**src/rtl/fifo_stream_reader.sv**
```systemverilog
// fifo_stream_reader
//   Drains the read port of a FIFO18_36-style FIFO (fixed read latency) and
//   presents the words as a valid/ready stream. Reads are issued against a
//   credit (buffer occupancy + reads in flight) so the skid buffer can never
//   overflow, and a read is never issued while the FIFO reports empty.
//
// Parameters
//   WIDTH         data width of fifo_data / m_data
//   READ_LATENCY  FIFO read latency, 1 or 2 (2 = FIFO output register on)
//
// Ports
//   clk          read-domain clock
//   rst          synchronous, active-high reset
//   fifo_data    FIFO read data, valid READ_LATENCY cycles after fifo_rden
//   fifo_empty   FIFO empty flag
//   fifo_rderr   FIFO read-error flag (only used with FIFO_READER_ERRCNT_EN)
//   fifo_rden    FIFO read enable
//   m_data       stream data (head of skid buffer)
//   m_valid      stream valid
//   m_ready      stream ready
//   level        skid-buffer occupancy, 0..DEPTH (excludes reads in flight)
//   err_count    saturating count of fifo_rderr cycles
//                (present only when FIFO_READER_ERRCNT_EN is defined)
//
// Build option
//   FIFO_READER_ERRCNT_EN  adds the err_count output.

module fifo_stream_reader #(
   parameter int WIDTH        = 36,
   parameter int READ_LATENCY = 1
) (
   input  logic             clk,
   input  logic             rst,
   input  logic [WIDTH-1:0] fifo_data,
   input  logic             fifo_empty,
   input  logic             fifo_rderr,
   output logic             fifo_rden,
   output logic [WIDTH-1:0] m_data,
   output logic             m_valid,
   input  logic             m_ready,
   output logic [2:0]       level
`ifdef FIFO_READER_ERRCNT_EN
   ,
   output logic [15:0]      err_count
`endif
);

   localparam int unsigned DEPTH = READ_LATENCY + 2;
   localparam int unsigned PTR_W = 2;
   localparam logic [PTR_W-1:0] LAST_PTR = PTR_W'(DEPTH - 1);
   localparam logic [2:0]       DEPTH_L  = 3'(DEPTH);

   if (READ_LATENCY != 1 && READ_LATENCY != 2) begin : g_bad_latency
      $error("fifo_stream_reader: READ_LATENCY must be 1 or 2");
   end

   logic [READ_LATENCY-1:0] pipe;       // one bit per read in flight
   logic [WIDTH-1:0]        mem [DEPTH];
   logic [PTR_W-1:0]        wr_ptr;
   logic [PTR_W-1:0]        rd_ptr;
   logic [2:0]              occ;
   logic [2:0]              credit;     // occ + reads in flight
   logic                    arrive;
   logic                    pop;

   assign arrive    = pipe[READ_LATENCY-1];
   assign m_valid   = (occ != 3'd0);
   assign m_data    = mem[rd_ptr];
   assign level     = occ;
   assign pop       = m_valid && m_ready;
   // m_ready deliberately stays out of this path; a pop frees credit only
   // from the next cycle on.
   assign fifo_rden = !rst && !fifo_empty && (credit < DEPTH_L);

   always_ff @(posedge clk) begin
      if (rst) begin
         pipe   <= '0;
         wr_ptr <= '0;
         rd_ptr <= '0;
         occ    <= '0;
         credit <= '0;
         for (int unsigned i = 0; i < DEPTH; i++) begin
            mem[i] <= '0;
         end
      end else begin
         pipe   <= (pipe << 1) | READ_LATENCY'(fifo_rden);
         occ    <= occ + {2'b00, arrive} - {2'b00, pop};
         credit <= credit + {2'b00, fifo_rden} - {2'b00, pop};
         if (arrive) begin
            mem[wr_ptr] <= fifo_data;
            wr_ptr      <= (wr_ptr == LAST_PTR) ? '0 : wr_ptr + 1'b1;
         end
         if (pop) begin
            rd_ptr <= (rd_ptr == LAST_PTR) ? '0 : rd_ptr + 1'b1;
         end
         assert (occ <= DEPTH_L && credit <= DEPTH_L);
      end
   end

`ifdef FIFO_READER_ERRCNT_EN
   always_ff @(posedge clk) begin
      if (rst) begin
         err_count <= '0;
      end else if (fifo_rderr && (err_count != '1)) begin
         err_count <= err_count + 16'd1;
      end
   end
`else
   logic unused_rderr;
   assign unused_rderr = fifo_rderr;
`endif

endmodule

```
**config.mk**
```make
export PLATFORM = asap7
export DESIGN_NAME = fifo_stream_reader
export DESIGN_NICKNAME = d
export VERILOG_FILES = /design/src/rtl/fifo_stream_reader.sv
export SDC_FILE = /design/constraint.sdc
export NUM_CORES = 1
export LEC_CHECK = 0
export BUFFER_PORTS_ARGS = -buffer_cell BUFx2_ASAP7_75t_R
export CORE_MARGIN = 2.5
export CORE_UTILIZATION = 41
export CORNER = BC
export DETAILED_ROUTE_END_ITERATION = 16
export PLACE_DENSITY = 0.61
export SLEW_MARGIN = 20
export SYNTH_ARGS = -nofsm -noshare
export SYNTH_HDL_FRONTEND = slang
export SYNTH_SLANG_ARGS = --single-unit
```
**constraint.sdc**
```tcl
# times in ps, capacitances in fF
create_clock -name clk -period 240 [get_ports clk]
set_input_delay 0 -clock clk [delete_from_list [all_inputs] [get_ports clk]]
set_output_delay 0 -clock clk [all_outputs]
set_load 2 [all_outputs]
```
; ---- After elaboration in Yosys (flattened, before gate mapping)
; Memory sizes are Yosys's and may differ from the RTL's. A register that Yosys moved wholly into a read port is not among the register bits.
; Cells that the tools add are included.
; Widths: inputs -> output; s select.
[totals]
ff_bits = 11
ramBits = 108
input_bits = 41
output_inout_bits = 41
word_cells = 34
memories = 1
[classes]
addsub = 6
order_cmp = 1
eq_ne = 2
n_mux = 12
reduce_logical = 7
[memory_table]
columns = name, words, word_bits, rd, rd_clocked_by_memory_dff, wr, line
row1 = mem, 3, 36, 1, 1, 3, 58  ; logic [WIDTH-1:0] mem [DEPTH];
[op_table]
columns = op, n
row1 = $mux 36, 1
row2 = $reduce_or 36->1, 1
row3 = $mux 2, 5
row4 = $add 3x1->3, 2
row5 = $mux 1, 6
row6 = $sub 3x1->3, 2
row7 = $add 2x1->2 const B, 2
row8 = $eq 2x2->1 const B, 2
row9 = $logic_and 1x1->1, 3
row10 = $lt 3x2->1 const B, 1
row11 = $reduce_bool 3->1, 1
row12 = $logic_not 1->1, 2

; ---- Depth between registers and ports, before layout
; Gate-level depths: netlist (run 1).
[depth]
word_depth = 5
depth_mapped = 9
ltp_nobuf = 9

; ---- Worst setup path after synthesis (run 1)
; Ideal clock, no wire load.
[synth_path]
path_kind = register to register
startpoint = reg occ[1], in the netlist level[1]
endpoint = reg credit[2]
setup_ps = 15.0
arrival_time_ps = 211.1
t_required_ps = 225.0
slack_ps = 13.8
path_stages_with_launch = 10
n_path_buf = 0
period_less_slack_ps = 226.2
path_cell_list = DFFHQNx1 -> AND3x1 -> INVx1 -> AND3x1 -> NOR2x1 -> NAND2x1 -> FAx1 -> XNOR2x2 -> XNOR2x2 -> AND2x2
[synth_between]
elab_chain_len = 3
[synth_lines]
columns = element, line
row1 = from (decl), 61  ; logic [2:0] occ;
row2 = from (signal assigned), 87  ; occ <= occ + {2'b00, arrive} - {2'b00, pop};
row3 = $reduce_bool 3->1, 67  ; assign m_valid = (occ != 3'd0);
row4 = via m_valid, 39  ; output logic m_valid,
row5 = $logic_and 1x1->1, 70  ; assign pop = m_valid && m_ready;
row6 = $sub 3x1->3, 88  ; credit <= credit + {2'b00, fifo_rden} - {2'b00, pop};
row7 = to (signal assigned), 88
row8 = to (decl), 62  ; logic [2:0] credit;
; The timed path passes the listed nets, and every way through them passes these cells.
; A chain may end at the register's enable or synchronous reset.

==> results by group, run 1 <==
Die
  – Initial core utilization: 41.9%
  – DIE AREA: 452 um2
  – Core area: 258 um2
  – Boundary pin count: 82
  – Die Y: 21.2 um
  – Die Span X: 21.2 um
  – Number of core rows: 59

Worst hold path
  – Min-delay src: fifo_data[27]
  – Class of the worst hold path: input pin to register

Setup path
  – Critical Path AT: 242 ps
  – Crit Path Class: register to output port
  – Max Fanout on Critical Path: 56
  – CP Data Required Time: 240 ps
  – Launch point of the worst reg-to-reg path: level[2]
  – Startpoint types: register
  – Worst setup EP type: output port

Synth
  – Asr flop ratio synth: 0%
  – Mapped Avg Cell Area: 0.131 um2
  – Yosys cell types: 21
  – Syn. warnings: 1
  – Most frequent cell after synthesis: DFFHQNx1
  – Top-area cell type share of the netlist area: 42.3%
  – Syn nets: 872
  – Mapped Cells: 829
  – Mapped cell area: 108 um2
  – Yosys reg bits: 157
  – Main area contributors after synthesis: DFFHQNx1, OAI21x1, OA21x2
  – Seq/Total Area, Yosys: 42.3%
  – Largest area contributor in the netlist: DFFHQNx1
  – Commonest cells in the netlist: DFFHQNx1, OA21x2, OAI21x1, INVx1, AO21x1
  – Main synth FF type: DFFHQNx1

Timing
  – Final Hold Viols: 0
  – Relative slew margins: 27.4%
  – RSZ-0062 raised after global routing: false
  – Skew final: 3.84 ps
  – Setup ws final: -1.57 ps
  – Period Utilization, post-route: 101%
  – Slew @ Worst Pin: 232 ps
  – Setup TNS: -1.57 ps
  – Fin crit period: 242 ps
  – Setup violations, final: 1
  – Fmax: 4140 MHz
  – Fin. max-slew vios: 0

Power and ir drop
  – P per Cell Area: 23,600 nW/um2
  – Pwr Total: 3180 uW
  – LEAKAGE: 0.0896 uW
  – Worst VDD drop: 7.28 mV

Final layout
  – Fraction of layout cells with a size suffix above 1: 50.9%
  – Area Growth Syn to Fin: 24.5%
  – Final instance area: 135 um2
  – Fin util: 52.2%
  – Final nets: 1,119
  – ANT cells: 0

Route
  – Routed Antenna Nets: 0
  – Detailed Route Iter0 Violations: 139
  – Drt wl/cell: 1.81 um
  – Final WL: 2.18 mm
  – M4 Wirelength: 161 um
  – Via Count: 7,719
  – # DRC: 0
  – DRT M2 WL: 918 um
  – M3 wire length: 1.03 mm
  – Via-to-Cell Ratio: 6.40
  – DR pass1 iterations: 4

Clock tree
  – CTS Buf Count: 17
  – CTS clock-pin slew for the worst setup and hold paths: 14 ps
  – CTS root buf: BUFx4
  – Clock sink total: 157
  – H-tree depth: 4
  – CTS tree: done
  – Clock buffer depth: 2
  – Worst skew pair latency: 62 ps

Placed design
  – Dpl ws: 17.2 ps
  – Number of port buffers: 80
  – DP HPWL: 1.36 mm
  – Placed instance area: 114 um2
  – Routability-driven placement congestion ratio: 0.510

Global routing
  – Vias in the first global route: 7,295
  – Largest net degree at the start of global routing: 76
  – GRT Util Overall: 5.92%
  – First-pass GRT wire length: 3.56 mm
  – Overflow after GRT: 0

Run status
  – Status: finished, violations left
  – Failing checks: negative setup slack

Job
  – Maximum capacitance violations: 0
[path summary, 6_finish.rpt]
path                     end  slack, ps  cells past startpoint
setup / recovery  m_data[13]         -2                      4
hold / removal    mem[0][27]          3                      6
setup reg to reg   credit[2]         13                     10
hold reg to reg   mem[3][11]         45                      2
[cell usage in the layout (no fill, tap or decap)]
master / synthesis / layout
OA21x2: 121 / 121
BUFx2: 42 / 275
OR4x1: 4 / 3
BUFx12f: 4 / 1
AND3x1: 5 / 4
NOR2x2: 1 / 1
XNOR2x2: 5 / 5
OR3x1: 13 / 12
INVx6: 0 / 1
INVx1: 88 / 87
AO21x1: 80 / 80
BUFx4: 0 / 1
OR4x2: 0 / 1
AND3x2: 0 / 1
DFFHQNx3: 0 / 1
BUFx3: 16 / 15
OAI21x1: 109 / 109
BUFx12: 0 / 4
DFFHQNx1: 157 / 156
FAx1: 2 / 2
BUFx6f: 7 / 6
BUFx10: 0 / 16
BUFx4f: 0 / 2
NAND2x1: 39 / 39
INVx3: 0 / 2
NOR2x1: 42 / 42
INVx2: 0 / 1
AND2x2: 34 / 34
OR3x2: 0 / 1
OR2x2: 2 / 2
OA211x2: 37 / 37
BUFx24: 0 / 5
AO21x2: 21 / 21
[worst max-delay path, cell delays in order (launching register included)]
cell      delay, ps
DFFHQNx3         60
BUFx24           30
OA211x2          36
AO21x1           16
BUFx2            17
[report_power, final]
group          total, uW  switching, uW  internal [uW]  leakage (uW)
Combinational        826            387            438        0.0577
Sequential          1200           68.2           1140        0.0256
Clock               1150            393            753       0.00632
[repair_timing]
item / 4_1_cts / 5_1_grt
setup endpoints to repair: 7 / 32
gates resized for setup: 1 / 4
hold buffers: 194 / 0
setup buffers: 2 / 1
endpoints found under the hold margin: 153 / 0
pin swaps: 0 / 3
[sequential cells by signal (all words and copies together), names as in the netlist, named ones only]
| name | flops |
|---|---|
| wr_ptr | 2 |
| level | 3 |
| arrive | 1 |
| credit | 3 |
| mem | 144 |
| rd_ptr | 2 |
[through the flow]
step	hold WS (ps)	instances
after global routing	0.281	1206
after detailed placement	21.0	978
after global placement	20.9	978
after floorplan	5.57	829
final	3.40	1206
after CTS	0.595	1205
[area by class of cell]
| class | instances | area (um2) |
|---|---|---|
| fillers | 1376 | 123 |
| multi-input cells | 515 | 52.1 |
| flip-flops and latches | 157 | 45.8 |
| repair buffers | 297 | 22.9 |
| clock buffers | 28 | 6.31 |
| inverters | 88 | 3.86 |
| well taps | 118 | 3.44 |
| clock inverters | 3 | 0.262 |
[logic make-up after synthesis]
family	Yosys count	synth area share (%)
compound gates	368	35.6
simple gates	140	11.4
flops	157	42.3
xor+xnor	5	0.741
fa+ha+maj	2	0.377
buf+inv	157	9.59
[metal layers]
| metal | up-vias | GRT usage, % |
|---|---|---|
| M2 | 4137 | 13.4 |
| M1 | 3261 | - |
| M6 | 0 | 0 |
| M5 | 2 | 1.85 |
| M7 | - | 0 |
| M4 | 65 | 2.01 |
| M3 | 254 | 11.5 |
No activity file was read; power rests on OpenSTA's default activity.
==> run 2: changes to the inputs <==
- MAX_ROUTING_LAYER: not set -> M5
==> results by group, run 2 (synthesis results as in run 1) <==
Setup path
  – Critical Path AT: 238 ps
  – CP max stage delay: 60 ps
  – Delay-heaviest family, CP: flip-flops
  – CP Data Required Time: 240 ps
  – Slowest stage cell, crit path: DFFHQNx3
  – CP Buf/Inv Count: 2
  – Crit Path Class: register to output port
  – Startpoint types: register
  – Crit path cell chain: BUFx10 -> OA211x2 -> AO21x1 -> BUFx2
  – Worst setup EP type: output port
  – Max Fanout on Critical Path: 40

Final layout
  – Multi-input gate area: 52.1 um2
  – Finished Layout Cells: 1,208
  – Most frequent cells in the layout: BUFx2, DFFHQNx1, OA21x2
  – # fillers: 1,367
  – Final nets: 1,121
  – Storage cell area: 45.8 um2
  – Largest register by flop count: mem
  – ANT cells: 0
  – Fin util: 51.8%
  – Fraction of layout cells with a size suffix above 1: 50.9%
  – Max FFs per register: 144
  – Commonest non-fill, non-tap cell in the layout: BUFx2
  – Area Growth Syn to Fin: 23.5%
  – Final instance area: 134 um2

Power and ir drop
  – P per Cell Area: 22,300 nW/um2
  – Worst VDD drop: 6.37 mV
  – LEAKAGE: 0.0889 uW

Timing
  – Period Utilization, post-route: 99.3%
  – Setup violations, final: 0
  – Final Hold Viols: 0
  – Relative slew margins: 49.8%
  – Fmax: 4200 MHz
  – Fin crit period: 238 ps
  – Slew @ Worst Pin: 161 ps
  – Fin. max-slew vios: 0
  – Skew final: 4.75 ps
  – RSZ-0062 raised after global routing: true
  – Setup ws final: 1.64 ps
  – Setup TNS: 0 ps

Route
  – Drt wl/cell: 1.84 um
  – Detailed Route Iter0 Violations: 125
  – M4 Wirelength: 166 um
  – DRT M2 WL: 930 um
  – M3 wire length: 1.06 mm
  – Final WL: 2.22 mm
  – DR pass1 iterations: 3
  – Routed Antenna Nets: 0
  – # DRC: 0
  – Via Count: 7,676
  – Via-to-Cell Ratio: 6.35

Run status
  – Status: completed

Placed design
  – Routability-driven placement congestion ratio: 0.545
  – Number of port buffers: 80
  – Placed instance area: 114 um2
  – DP HPWL: 1.36 mm
  – Dpl ws: 17.6 ps
  – Dpl cells: 978

Clock tree
  – CTS Buf Count: 17
  – Worst skew pair latency: 63 ps
  – CTS clock-pin slew for the worst setup and hold paths: 14 ps
  – H-tree depth: 4
  – CTS root buf: BUFx4
  – Clock sink total: 157
  – CTS tree: done
  – Clock buffer depth: 2

Job
  – Maximum capacitance violations: 0

Die
  – Number of core rows: 59
  – Core area: 258 um2
  – Die Span X: 21.2 um
  – Die Y: 21.2 um
  – DIE AREA: 452 um2
  – Initial core utilization: 41.9%
  – Boundary pin count: 82

Global routing
  – GRT Util Overall: 7.70%
  – Largest net degree at the start of global routing: 73
  – Vias in the first global route: 7,251
  – First-pass GRT wire length: 3.51 mm
  – Overflow after GRT: 0

Worst hold path
  – Class of the worst hold path: input pin to register
==> run 2: cell count changes in the layout (fill, tap and decap cells not counted), moves of 2 or more <==
cell and delta:
BUFx24 -3, INVx5 +3, BUFx12 -2, INVx3 +2
==> run 2: path summary, 6_finish.rpt <==
kind / start / to / slack, ps / cells past startpoint
max reg2reg: level[2] / credit[2] / 10 / 10
min: fifo_data[30] / mem[2][30] / 2 / 6
max: register / m_data[24] / 2 / 4
min reg2reg: mem[3][9] / mem[3][9] / 45 / 2
==> run 2: layout make-up <==
type	instances	share of cell area [%]
clock inverters	7	0.447
well taps	118	2.57
inverters	88	2.89
multi-input cells	515	39.0
flip-flops and latches	157	34.3
clock buffers	24	3.48
repair buffers	299	17.4
==> run 2: metrics by stage <==
stage / hold slack [ps] / total power (uW)
finish: 2.00 / 2980
detailed placement: 21.0 / 1980
floorplan: 5.57 / 1820
global placement: 20.8 / 1980
global route: 0.299 / 3080
CTS: 0.765 / 3000
==> run 2: routing by layer <==
metal,track usage (%),part of all wire [%],vias to the layer above
M7,-,0,-
M6,-,0,0
M5,1.65,2.9,0
M4,2.30,7.5,56
M3,11.8,48,235
M2,13.0,42,4120
M1,-,-,3265
==> run 2: report_power, final <==
| part | leakage (uW) | internal (uW) | switching [uW] |
|---|---|---|---|
| Combinational | 0.0584 | 442 | 391 |
| Sequential | 0.0256 | 1140 | 68.0 |
| Clock | 0.00482 | 552 | 394 |
==> run 2: what timing repair did <==
item	CTS	global route
endpoints found under the setup margin	24	33
pin swaps	0	6
gates resized for setup	0	3
setup buffers	2	4
hold endpoints to repair	153	1
gates cloned	0	1
hold buffers	192	1
==> run 2: tightest hold or removal path, stage by stage <==
cell and delay [ps]:
BUFx2 10, BUFx2 12, BUFx2 12, BUFx2 12, BUFx2 14, OA21x2 17
==> run 3: changes to the inputs <==
- ABC_AREA: not set -> 1
==> results by group, run 3 <==
Clock tree
  – CTS clock-pin slew for the worst setup and hold paths: 14 ps
  – Clock sink total: 157
  – Clock buffer depth: 2
  – H-tree depth: 4
  – CTS root buf: BUFx4
  – Postcts setup bufs: 0
  – CTS Buf Count: 17
  – CTS tree: done
  – Worst skew pair latency: 62 ps

Timing
  – Fin crit period: 235 ps
  – Final Hold Viols: 0
  – Fin. max-slew vios: 0
  – Setup violations, final: 0
  – Period Utilization, post-route: 98.0%
  – Setup ws final: 4.79 ps
  – Slew @ Worst Pin: 127 ps
  – Skew final: 3.95 ps
  – Relative slew margins: 60.3%
  – Fmax: 4250 MHz

Global routing
  – GRT Util Overall: 8.33%
  – Largest net degree at the start of global routing: 73
  – First-pass GRT wire length: 3.45 mm
  – Vias in the first global route: 6,885
  – Overflow after GRT: 0

Final layout
  – Largest register by flop count: mem
  – Fraction of layout cells with a size suffix above 1: 40.4%
  – # fillers: 1,141
  – ANT cells: 0
  – Final instance area: 124 um2
  – Max FFs per register: 144
  – Area Growth Syn to Fin: 25.4%
  – Fin util: 53.0%
  – Final nets: 972
  – Finished Layout Cells: 1,054
  – Multi-input gate area: 44.8 um2
  – Storage cell area: 45.8 um2
  – Most frequent cells in the layout: BUFx2, DFFHQNx1, AO21x1
  – Commonest non-fill, non-tap cell in the layout: BUFx2

Worst hold path
  – Min-delay src: fifo_data[9]
  – Terminating pin of the worst hold path: mem[2][9]
  – Class of the worst hold path: input pin to register
  – Hold depth: 7

Setup path
  – CP Buf/Inv Count: 3
  – Slowest stage cell, crit path: DFFHQNx2
  – CP max stage delay: 46 ps
  – Max Fanout on Critical Path: 37
  – CP Data Required Time: 240 ps
  – Delay-heaviest family, CP: buffers and inverters
  – Levels on crit path: 6
  – Worst setup EP type: output port
  – Launch point of the worst reg-to-reg path: arrive
  – FF-to-FF End: mem[3][10]
  – Startpoint types: register
  – R2R Setup Slk: 30 ps
  – Critical Path AT: 235 ps
  – Crit Path Class: register to output port
  – CP most frequent cell: AO21x1
  – Reg2Reg Depth: 5
  – Crit path cell chain: INVx3 -> BUFx6f -> AO21x1 -> AO21x1 -> NAND2x1 -> BUFx2

Die
  – Die Span X: 20.5 um
  – DIE AREA: 421 um2
  – Core area: 234 um2
  – Initial core utilization: 42.2%
  – Boundary pin count: 82
  – Number of core rows: 56
  – Die Y: 20.5 um

Synth
  – Syn nets: 715
  – Largest area contributor in the netlist: DFFHQNx1
  – Yosys reg bits: 157
  – Yosys cell types: 25
  – Mapped Avg Cell Area: 0.147 um2
  – Main synth FF type: DFFHQNx1
  – Mapped Cells: 672
  – Most frequent cell after synthesis: DFFHQNx1
  – Top-area cell type share of the netlist area: 46.4%
  – Asr flop ratio synth: 0%
  – Main area contributors after synthesis: DFFHQNx1, OAI22x1, AO21x1
  – Commonest cells in the netlist: DFFHQNx1, AO21x1, OAI22x1, NAND2x1, INVx1
  – Syn. warnings: 1
  – Seq/Total Area, Yosys: 46.4%
  – Mapped cell area: 98.6 um2

Run status
  – Status: completed

Route
  – Drt wl/cell: 2.09 um
  – Routed Antenna Nets: 0
  – Via Count: 7,046
  – DR pass1 iterations: 4
  – # DRC: 0
  – Detailed Route Iter0 Violations: 122
  – Via-to-Cell Ratio: 6.69
  – Final WL: 2.21 mm

Placed design
  – Number of port buffers: 80
  – DP HPWL: 1.35 mm
  – Dpl cells: 829
  – Placed instance area: 104 um2
  – Dpl ws: 35.4 ps
  – Routability-driven placement congestion ratio: 0.557

Power and ir drop
  – P per Cell Area: 26,700 nW/um2
  – Pwr Total: 3300 uW
  – LEAKAGE: 0.0718 uW
  – Worst VDD drop: 7.23 mV

Job
  – Maximum capacitance violations: 0
==> run 3: power by group <==
| group | leakage [uW] | total [uW] | internal (uW) | switching, uW |
|---|---|---|---|---|
| clock network | 0.00514 | 989 | 596 | 393 |
| registers | 0.0249 | 1170 | 1100 | 67.0 |
| logic | 0.0418 | 1150 | 549 | 599 |
| total | 0.0718 | 3300 | 2250 | 1060 |
==> run 3: timing repair <==
item,4_1_cts,5_1_grt
setup endpoints to repair,36,30
hold endpoints to repair,156,49
resized for setup,2,5
hold buffers,173,20
==> run 3: worst register-to-register path, stage by stage (launching register included) <==
cell and delay (ps):
DFFHQNx1 55, OR4x2 60, BUFx3 36, NAND2x1 22, OA21x2 17, BUFx2 12
==> run 3: final cells by class <==
class,instances,area share [%]
clock inverters,5,0.377
well taps,112,2.64
inverters,49,1.80
multi-input cells,413,36.2
repair buffers,291,17.8
flip-flops and latches,157,37.0
clock buffers,27,4.14
==> run 3: worst max-delay path by stage <==
stage	startpoint	to	slack, ps
after detailed placement	level[1]	credit[2]	35
after global placement	level[1]	credit[2]	37
after global routing	register	m_data[10]	-0.1
final	register	m_data[16]	5
after CTS	register	m_data[5]	0.6
after floorplan	level[0]	level[2]	32
==> run 3: layer usage <==
layer | track usage, % | wire length, um | part of all wire, % | up-vias
M1 | - | - | - | 2862
M2 | 14.0 | 860 | 39 | 3811
M3 | 13.0 | 1090 | 49 | 311
M4 | 2.25 | 181 | 8.2 | 62
M5 | 1.90 | 76 | 3.4 | 0
M6 | - | 0 | 0 | 0
M7 | - | 0 | 0 | -
==> run 3: logic make-up (layout without fill, tap and decap cells) <==
family / after synthesis / in the layout / share of synthesized area (%)
AO/OA/AOI/OAI: 308 / 308 / 34.9
flip-flops: 157 / 157 / 46.4
buffers and inverters: 102 / 372 / 8.19
AND/OR/NAND/NOR: 100 / 100 / 9.59
XOR/XNOR: 3 / 3 / 0.488
adder cells (fa/ha/maj): 2 / 2 / 0.414
==> run 3: metrics by stage <==
stage,TNS [ps],hold WS (ps)
3_5_place_dp,0,18.4
3_3_place_gp,0,18.3
2_1_floorplan,0,5.57
4_1_cts,0,-17.3
6_report,0,5.35
5_1_grt,-0.129,3.55
